<file path="config.mk">
export PLATFORM = ihp-sg13g2
export DESIGN_NAME = decode_pipe_stage_flat
export DESIGN_NICKNAME = d
export VERILOG_FILES = /design/src/rtl/decode_pipe_stage_if.sv /design/src/rtl/decode_pipe_stage.sv /design/src/flat_wrapper.sv
export SDC_FILE = /design/constraint.sdc
export NUM_CORES = 2
export LEC_CHECK = 0
export ABC_AREA = 1
export BUFFER_PORTS_ARGS = -buffer_cell sg13g2_buf_2
export CAP_MARGIN = 10
export CORE_MARGIN = 22
export CORE_UTILIZATION = 25
export DETAILED_ROUTE_END_ITERATION = 8
export HOLD_SLACK_MARGIN = 0.05
export PLACE_DENSITY = 0.52
export SYNTH_ARGS = -nofsm -noshare
export SYNTH_HDL_FRONTEND = slang
export SYNTH_SLANG_ARGS = --single-unit
</file>
<file path="constraint.sdc">
create_clock -name Clk -period 2.6 [get_ports Clk]
set_input_delay 0.13 -clock Clk [delete_from_list [all_inputs] [get_ports Clk]]
set_output_delay 0.13 -clock Clk [all_outputs]
set_load 0.03 [all_outputs]
</file>
<file path="src/rtl/decode_pipe_stage_if.sv">
`default_nettype none
// ============================================================================
// Module      : decode_pipe_stage_if
// Description : Bundle of instruction, writeback, EX-hazard and ID/EX signals
//               for the decode stage.
// Revision    : 1.0 - initial release
// ============================================================================
interface decode_pipe_stage_if #(
    parameter int DATA_W = 32,
    parameter int AW     = 5,
    parameter int CTRL_W = 20
);
    logic              in_valid;
    logic [31:0]       in_instr;
    logic [DATA_W-1:0] in_pc4;
    logic [CTRL_W-1:0] in_ctrl;
    logic              in_zext;
    logic              in_link;
    logic              wb_we;
    logic [AW-1:0]     wb_addr;
    logic [DATA_W-1:0] wb_data;
    logic              ex_valid;
    logic              ex_memread;
    logic [AW-1:0]     ex_rt;
    logic              flush;
    logic              stall_req;
    logic              out_valid;
    logic [CTRL_W-1:0] out_ctrl;
    logic [DATA_W-1:0] out_rs_data;
    logic [DATA_W-1:0] out_rt_data;
    logic [DATA_W-1:0] out_imm;
    logic [DATA_W-1:0] out_pc4;
    logic [DATA_W-1:0] out_jaddr;
    logic [AW-1:0]     out_rs;
    logic [AW-1:0]     out_rt;
    logic [AW-1:0]     out_rd;

    modport master (
        output in_valid, in_instr, in_pc4, in_ctrl, in_zext, in_link,
               wb_we, wb_addr, wb_data, ex_valid, ex_memread, ex_rt, flush,
        input  stall_req, out_valid, out_ctrl, out_rs_data, out_rt_data,
               out_imm, out_pc4, out_jaddr, out_rs, out_rt, out_rd
    );

    modport slave (
        input  in_valid, in_instr, in_pc4, in_ctrl, in_zext, in_link,
               wb_we, wb_addr, wb_data, ex_valid, ex_memread, ex_rt, flush,
        output stall_req, out_valid, out_ctrl, out_rs_data, out_rt_data,
               out_imm, out_pc4, out_jaddr, out_rs, out_rt, out_rd
    );
endinterface
`default_nettype wire

</file>
<file path="src/rtl/decode_pipe_stage.sv">
`default_nettype none
// ============================================================================
// Module      : decode_pipe_stage
// Description : ID stage - register file with bypass, pending link buffer,
//               load-use stall and ID/EX pipeline register.
// Revision    : 1.0 - initial release
// ============================================================================
module decode_pipe_stage #(
    parameter int DATA_W   = 32,
    parameter int AW       = 5,
    parameter int CTRL_W   = 20,
    parameter int LINK_REG = 31
) (
    input  wire logic           Clk,
    input  wire logic           Reset,
    decode_pipe_stage_if.slave  bus
);
    localparam int          c_NREGS = 2**AW;
    localparam logic [AW-1:0] c_LINK = AW'(LINK_REG);

    logic [DATA_W-1:0] r_regs [c_NREGS];
    logic              r_pendValid;
    logic [DATA_W-1:0] r_pendData;

    logic [AW-1:0]     w_rs;
    logic [AW-1:0]     w_rt;
    logic [AW-1:0]     w_rd;
    logic [15:0]       w_imm;
    logic [DATA_W-1:0] w_linkVal;
    logic              w_loadUse;
    logic              w_linkStall;
    logic              w_stall;
    logic              w_bubble;
    logic              w_linkAccept;
    logic              w_pendLoad;
    logic              w_we;
    logic [AW-1:0]     w_waddr;
    logic [DATA_W-1:0] w_wdata;
    logic [DATA_W-1:0] w_rsData;
    logic [DATA_W-1:0] w_rtData;
    logic [DATA_W-1:0] w_immExt;

    assign w_rs      = AW'(bus.in_instr[25:21]);
    assign w_rt      = AW'(bus.in_instr[20:16]);
    assign w_rd      = AW'(bus.in_instr[15:11]);
    assign w_imm     = bus.in_instr[15:0];
    assign w_linkVal = bus.in_pc4 + DATA_W'(4);

    assign w_loadUse   = bus.in_valid && bus.ex_valid && bus.ex_memread &&
                         (bus.ex_rt != '0) && ((bus.ex_rt == w_rs) || (bus.ex_rt == w_rt));
    assign w_linkStall = bus.in_valid && bus.in_link && r_pendValid && bus.wb_we;
    assign w_stall     = w_loadUse || w_linkStall;
    assign w_bubble    = w_stall || bus.flush;

    assign bus.stall_req = !Reset && w_stall;

    assign w_linkAccept = bus.in_valid && bus.in_link && !w_bubble;
    // A link that cannot own the write port this cycle (wb busy, or an older
    // pending link draining) parks in the buffer so link order is preserved.
    assign w_pendLoad   = w_linkAccept && (bus.wb_we || r_pendValid);

    always_comb begin
        w_we    = 1'b0;
        w_waddr = '0;
        w_wdata = '0;
        if (bus.wb_we) begin
            w_we    = 1'b1;
            w_waddr = bus.wb_addr;
            w_wdata = bus.wb_data;
        end else if (r_pendValid) begin
            w_we    = 1'b1;
            w_waddr = c_LINK;
            w_wdata = r_pendData;
        end else if (w_linkAccept) begin
            w_we    = 1'b1;
            w_waddr = c_LINK;
            w_wdata = w_linkVal;
        end
    end

    function automatic logic [DATA_W-1:0] readPort(input logic [AW-1:0] a);
        if (a == '0)
            return '0;
        else if (bus.wb_we && (bus.wb_addr == a))
            return bus.wb_data;
        else if (r_pendValid && (a == c_LINK))
            return r_pendData;
        else
            return r_regs[a];
    endfunction

    assign w_rsData = readPort(w_rs);
    assign w_rtData = readPort(w_rt);
    assign w_immExt = bus.in_zext ? {{(DATA_W-16){1'b0}}, w_imm}
                                  : {{(DATA_W-16){w_imm[15]}}, w_imm};

    always_ff @(posedge Clk) begin
        if (Reset) begin
            for (int i = 0; i < c_NREGS; i++) r_regs[i] <= '0;
            r_pendValid <= 1'b0;
            r_pendData  <= '0;
        end else begin
            if (w_we && (w_waddr != '0)) r_regs[w_waddr] <= w_wdata;
            if (w_pendLoad) begin
                r_pendValid <= 1'b1;
                r_pendData  <= w_linkVal;
            end else if (r_pendValid && !bus.wb_we) begin
                r_pendValid <= 1'b0;
            end
        end
    end

    always_ff @(posedge Clk) begin
        if (Reset || w_bubble) begin
            bus.out_valid   <= 1'b0;
            bus.out_ctrl    <= '0;
            bus.out_rs_data <= '0;
            bus.out_rt_data <= '0;
            bus.out_imm     <= '0;
            bus.out_pc4     <= '0;
            bus.out_jaddr   <= '0;
            bus.out_rs      <= '0;
            bus.out_rt      <= '0;
            bus.out_rd      <= '0;
        end else begin
            bus.out_valid   <= bus.in_valid;
            bus.out_ctrl    <= bus.in_valid ? bus.in_ctrl : '0;
            bus.out_rs_data <= w_rsData;
            bus.out_rt_data <= w_rtData;
            bus.out_imm     <= w_immExt;
            bus.out_pc4     <= bus.in_pc4;
            bus.out_jaddr   <= {bus.in_pc4[DATA_W-1:28], bus.in_instr[25:0], 2'b00};
            bus.out_rs      <= w_rs;
            bus.out_rt      <= w_rt;
            bus.out_rd      <= w_rd;
        end
    end
endmodule
`default_nettype wire

</file>
<file path="src/flat_wrapper.sv">
// flat-port wrapper written by rule: the top's interface ports become plain ports
module decode_pipe_stage_flat 
#(
    parameter int DATA_W   = 32,
    parameter int AW       = 5,
    parameter int CTRL_W   = 20,
    parameter int LINK_REG = 31
)
  (Clk, Reset, bus_in_valid, bus_in_instr, bus_in_pc4, bus_in_ctrl, bus_in_zext, bus_in_link, bus_wb_we, bus_wb_addr, bus_wb_data, bus_ex_valid, bus_ex_memread, bus_ex_rt, bus_flush, bus_stall_req, bus_out_valid, bus_out_ctrl, bus_out_rs_data, bus_out_rt_data, bus_out_imm, bus_out_pc4, bus_out_jaddr, bus_out_rs, bus_out_rt, bus_out_rd);
  decode_pipe_stage_if #(.DATA_W(DATA_W), .AW(AW), .CTRL_W(CTRL_W)) bus_i ();
  input  wire logic Clk;
  input  wire logic Reset;
  input wire logic [$bits(bus_i.in_valid)-1:0] bus_in_valid;
  input wire logic [$bits(bus_i.in_instr)-1:0] bus_in_instr;
  input wire logic [$bits(bus_i.in_pc4)-1:0] bus_in_pc4;
  input wire logic [$bits(bus_i.in_ctrl)-1:0] bus_in_ctrl;
  input wire logic [$bits(bus_i.in_zext)-1:0] bus_in_zext;
  input wire logic [$bits(bus_i.in_link)-1:0] bus_in_link;
  input wire logic [$bits(bus_i.wb_we)-1:0] bus_wb_we;
  input wire logic [$bits(bus_i.wb_addr)-1:0] bus_wb_addr;
  input wire logic [$bits(bus_i.wb_data)-1:0] bus_wb_data;
  input wire logic [$bits(bus_i.ex_valid)-1:0] bus_ex_valid;
  input wire logic [$bits(bus_i.ex_memread)-1:0] bus_ex_memread;
  input wire logic [$bits(bus_i.ex_rt)-1:0] bus_ex_rt;
  input wire logic [$bits(bus_i.flush)-1:0] bus_flush;
  output wire logic [$bits(bus_i.stall_req)-1:0] bus_stall_req;
  output wire logic [$bits(bus_i.out_valid)-1:0] bus_out_valid;
  output wire logic [$bits(bus_i.out_ctrl)-1:0] bus_out_ctrl;
  output wire logic [$bits(bus_i.out_rs_data)-1:0] bus_out_rs_data;
  output wire logic [$bits(bus_i.out_rt_data)-1:0] bus_out_rt_data;
  output wire logic [$bits(bus_i.out_imm)-1:0] bus_out_imm;
  output wire logic [$bits(bus_i.out_pc4)-1:0] bus_out_pc4;
  output wire logic [$bits(bus_i.out_jaddr)-1:0] bus_out_jaddr;
  output wire logic [$bits(bus_i.out_rs)-1:0] bus_out_rs;
  output wire logic [$bits(bus_i.out_rt)-1:0] bus_out_rt;
  output wire logic [$bits(bus_i.out_rd)-1:0] bus_out_rd;
  assign bus_i.in_valid = bus_in_valid;
  assign bus_i.in_instr = bus_in_instr;
  assign bus_i.in_pc4 = bus_in_pc4;
  assign bus_i.in_ctrl = bus_in_ctrl;
  assign bus_i.in_zext = bus_in_zext;
  assign bus_i.in_link = bus_in_link;
  assign bus_i.wb_we = bus_wb_we;
  assign bus_i.wb_addr = bus_wb_addr;
  assign bus_i.wb_data = bus_wb_data;
  assign bus_i.ex_valid = bus_ex_valid;
  assign bus_i.ex_memread = bus_ex_memread;
  assign bus_i.ex_rt = bus_ex_rt;
  assign bus_i.flush = bus_flush;
  assign bus_stall_req = bus_i.stall_req;
  assign bus_out_valid = bus_i.out_valid;
  assign bus_out_ctrl = bus_i.out_ctrl;
  assign bus_out_rs_data = bus_i.out_rs_data;
  assign bus_out_rt_data = bus_i.out_rt_data;
  assign bus_out_imm = bus_i.out_imm;
  assign bus_out_pc4 = bus_i.out_pc4;
  assign bus_out_jaddr = bus_i.out_jaddr;
  assign bus_out_rs = bus_i.out_rs;
  assign bus_out_rt = bus_i.out_rt;
  assign bus_out_rd = bus_i.out_rd;
  decode_pipe_stage #(.DATA_W(DATA_W), .AW(AW), .CTRL_W(CTRL_W), .LINK_REG(LINK_REG)) u_core (.Clk(Clk), .Reset(Reset), .bus(bus_i));
endmodule
</file>
Word level (Yosys, flattened, before mapping)
Memories as Yosys holds them, arrays and structs flattened.
Index checks and enable logic that the tools add are counted.
Cells by class
  bitwise logic cells: 1
  equality and inequality tests: 6
  mux-type cells: 23
  reductions and logical operators: 34
  add/subtract/negate cells: 1
Operators with widths (count)
  $mux W32: 8
  $add A32 B3 Y32 const B: 1
  $reduce_or A32 Y1: 1
  $eq A5 B5 Y1: 4
  $mux W5: 4
  $logic_and A1 B1 Y1: 16
  $mux W1: 11
  $eq A5 B5 Y1 const B: 2
  $logic_not A5 Y1: 2
  $reduce_bool A5 Y1: 2
  $reduce_or A2 Y1: 4
  $logic_or A1 B1 Y1: 5
  $logic_not A1 Y1: 3
  $reduce_bool A2 Y1: 1
  $not A1 Y1: 1
Word-level totals
  memories kept: 1
  register bits: 214
  logic and storage cells: 80
  memory bits (writable): 1024
  output and inout bits: 197
Memories
  u_core.r_regs: depth 32, width 32, read ports 2, clocked after Yosys merged registers in 0, wr ports 32, RTL line decode_pipe_stage.sv:21  | logic [DATA_W-1:0] r_regs [c_NREGS];

Depth between registers and ports, before layout
  depth after elaboration: 18
  gate-level depth with buffers: 21

Worst setup path after synthesis
Ideal clock, no wire load.
  kind: input -> register
  from: in bus_in_pc4[3]
  to: mem u_core.r_regs[3][29]
  path slack: 690 ps
  setup time: 118 ps
  data arrival time: 1792 ps
  path buffers: 6
  stages: 20
  cell sequence: nand2_2 > nor3_2 > nand4_1 > buf_4 > nor3_2 > nand4_1 > buf_4 > nor3_2 > buf_8 > nand4_1 > buf_4 > nor2_2 > nand3_1 > nand2_2 > nand3_1 > nand2_2 > buf_8 > buf_16 > nand2_2 > nand2_2
RTL lines
  from (decl): RTL line flat_wrapper.sv:15  | input wire logic [$bits(bus_i.in_pc4)-1:0] bus_in_pc4;
  to (decl): RTL line decode_pipe_stage.sv:21

==> out/results.tsv <==
stage	metric	value	unit
placement	placedCellCount	10280	
floorplanning	die_w	732.0	um
sta	clock.fmax	360.4	MHz
floorplanning	die_h	732.0	um
critical_path	cp_top_family	buffers and inverters	
clock_network	cts_buffer_depth	4	
synthesis	ys_ff_latch	1169	
layout	stdcell_count	10640	
worst_hold_path	min_to	u_core.bus.out_jaddr[11]	
floorplanning	start_util	25.14	%
floorplanning	die_area	535800	um2
detailed_routing	first_pass_iters	5	
layout	most-common-layout-cells	nand2_1 (1383), o21ai_1 (1319), dfrbpq_1 (1169), tiehi (1169), a21oi_1 (869)	
clock_network	cts_root_buf	buf_16	
clock_network	clock-sinks	1169	
placement	dpl_cell_area	140300	um2
detailed_routing	route.vias.total	69440	
outcome	violations	fanout limit, setup timing	
clock_network	htree_levels	5	
worst_hold_path	hold_depth	3	
detailed_routing	post_drt_via_cell_ratio	6.528	
critical_path	cp.required	2.91	ns
worst_hold_path	worstHoldStart	bus_in_instr[9]	
clock_network	cts.clk_slew.worst_paths	0.02	ns
floorplanning	coreArea	470600	um2
critical_path	start_kind	input port	
critical_path	r2r_end	u_core.r_regs[3][28]	
critical_path	critPathSlowestCell	dlygate4sd3_1	
floorplanning	io_pins	332	
layout	fillers	30910	
sta	hold_viol	0	
synthesis	ys.flop_type	dfrbpq_1	
critical_path	arrival	3.09	ns
layout	mostFrequentLayoutCell	nand2_1	
synthesis	synth.distinct_cells	37	
sta	setup_viol	199	
layout	drive_gt1_share	14.80	%
sta	drv_fanout	1	
synthesis	ys_seq_area_share	48.40	%
synthesis	ys_warn_count	1	
placement	gp_congestion	0.5691	
layout	layout.nets	10760	
outcome	status	finished with violations	
sta	worst_pin_slew	1.246	ns
layout	fin_area	152200	um2
critical_path	path_max_fanout	5	
synthesis	netlist_area	118300	um2
sta	setup_slack	-0.1747	ns
critical_path	rrSetupSlack	0.08	ns
clock_network	clock_latency	0.47	ns
sta	clock_skew	0.03617	ns
critical_path	r2r_cells	17	
detailed_routing	drtIter0Drc	6198	
global_route	grt_pass1_wl	624.2	mm
detailed_routing	wire_per_inst	43.56	um
power	leakagePower	20.81	uW
global_route	grt_overflow_total	0	
power	power_density	308.1	nW/um2
synthesis	syn-mean-instance-area	14.64	um2
layout	area_delta_synth_final	28.61	%
clock_network	cts_tree	built	
critical_path	crit_buf_inv	8	
sta	min_period	2.775	ns
detailed_routing	route.detailed.drc	0	
clock_network	cts_resized	0	
placement	portBuffers	323	
detailed_routing	detail-route-antenna-nets	0	
worst_hold_path	hp-class	input port to flip-flop	
critical_path	critPathKind	input port to flip-flop	
global_route	grtUsageTotal	10.71	%
layout	fin_util	32.34	%
clock_network	cts_made_buffers	196	
sta	max_slew_margin	50.32	%
power	ir_drop	36.38	mV
placement	dp_slack	-0.3412	ns
critical_path	cp.depth	21	
detailed_routing	routed_wirelength	463.4	mm
placement	hpwlAfterDp	363.5	mm
global_route	grt_pass1_vias	66560	
job	maxCapViolCount	0	
critical_path	critPathMaxStageDelay	0.35	ns
critical_path	worstSetupEndpointType	flip-flop	
critical_path	crit_chain	dlygate4sd3_1, buf_2, nand3_1, buf_1, a21oi_1, a21oi_1, buf_2, nand2b_1, nor3_1, nor2_2, nand2_1, nor2b_1, buf_1, nor3_1, buf_2, nand2_1, nand2_1, buf_2, inv_1, nand2_1, nand2_2	
global_route	grt_max_degree	17	
power	total_power	46890	uW
floorplanning	well_tap_count	0	
global_route	antenna_found_initial	10	
synthesis	netlist_instances	8082	
critical_path	r2r_start	u_core.r_pendValid	
sta	drv_slew	0	
sta	fin_crit_sh	106.7	%
floorplanning	rows	181	
-- layout make-up --
type	instances	area [um2]	area share, %
inverters	669	3694	2.427
tie cells	1171	8499	5.584
repair buffers	2035	24940	16.39
clock inverters	1	5.443	0.003577
multi-input cells	5378	48230	31.69
diodes	4	21.77	0.01431
flip-flops and latches	1169	57270	37.63
clock buffers	210	9526	6.259
-- synthesized netlist by cell type, types with 6 or more instances --
library cell / n / share of area (%)
buf_16: 42 / 1.6
nand3_1: 407 / 3.1
buf_2: 116 / 0.89
nand2_1: 1383 / 8.5
a21o_1: 66 / 0.71
inv_1: 644 / 3.0
a21oi_1: 869 / 6.7
xnor2_1: 21 / 0.26
a22oi_1: 463 / 4.2
o21ai_1: 1319 / 10
nor3_1: 30 / 0.23
nor4_1: 47 / 0.43
buf_1: 601 / 3.7
nand4_1: 29 / 0.27
or4_1: 16 / 0.20
nand2b_1: 211 / 1.6
a221oi_1: 62 / 0.76
nor2_1: 163 / 1.0
dfrbpq_1: 1169 / 48
and3_1: 13 / 0.14
buf_8: 31 / 0.62
buf_4: 66 / 0.81
and2_1: 15 / 0.12
dlygate4sd1_1: 6 / 0.074
nand2_2: 193 / 1.8
nor2b_1: 55 / 0.42
inv_2: 23 / 0.14
-- per-layer routing --
| metal | track usage (%) | share of wire, % | wire, um |
|---|---|---|---|
| Metal2 | 22.56 | 42 | 195900 |
| Metal3 | 19.11 | 49 | 226900 |
| Metal4 | 1.020 | 7.4 | 34400 |
| Metal5 | 0.4509 | 1.3 | 6177 |
-- worst max path at each step --
stage | end | slack (ns) | from
CTS | u_core.r_regs[27][3] | 0.06 | bus_in_valid
global route | u_core.r_regs[4][30] | -0.007 | bus_in_pc4[2]
floorplan | u_core.r_regs[3][29] | 0.69 | bus_in_pc4[3]
finish | u_core.r_regs[8][31] | -0.17 | bus_in_valid
global placement | u_core.r_regs[19][8] | -0.34 | bus_ex_memread
detailed placement | u_core.r_regs[19][6] | -0.34 | bus_in_valid
-- worst min-delay path, delay by kind of cell --
family	cells	cell delay (ns)
buffers and inverters	2	0.43
and+or+nand+nor	1	0.06
-- through the flow --
stage / setup TNS (ns) / hold slack, ns
final: -13.86 / 0.2235
after floorplan: 0 / 0.1887
after CTS: 0 / 0.05850
after detailed placement: -23.90 / 0.2543
after global placement: -21.03 / 0.2523
after global routing: -0.01135 / 0.05232
-- flip-flops by register name, indices dropped and copies added (netlist names), 18 cells and up --
name / flops
u_core.r_regs: 992
u_core.r_pendData: 32
u_core.bus.out_jaddr: 18
u_core.bus.out_pc4: 28
u_core.bus.out_rt_data: 32
u_core.bus.out_rs_data: 32
u_core.bus.out_ctrl: 20
-- power breakdown --
part,switching (uW),total [uW],internal [uW]
clock,6240,18000,11800
combinational,2770,4180,1410
sequential,85.9,24700,24600
-- what timing repair did --
action / CTS / global route
hold endpoints to repair: 177 / 14
endpoints found under the setup margin: 22 / 115
setup buffers: 3 / 5
hold buffers: 124 / 14
pin swaps: 1 / 2
-- kinds of logic (layout without fill, tap and decap cells) --
group,after synthesis,in the layout,share of synthesized area (%)
and+or+nand+nor,2572,2572,17.92
DFF,1169,1169,48.40
muxes,1,1,0.01534
other,2,1175,0.01227
AOI/OAI and AO/OA,2779,2779,22.49
buffers and inverters,1533,2915,10.83
xor gates and xnor gates,26,26,0.3190
(Power assumes the default switching activity.)
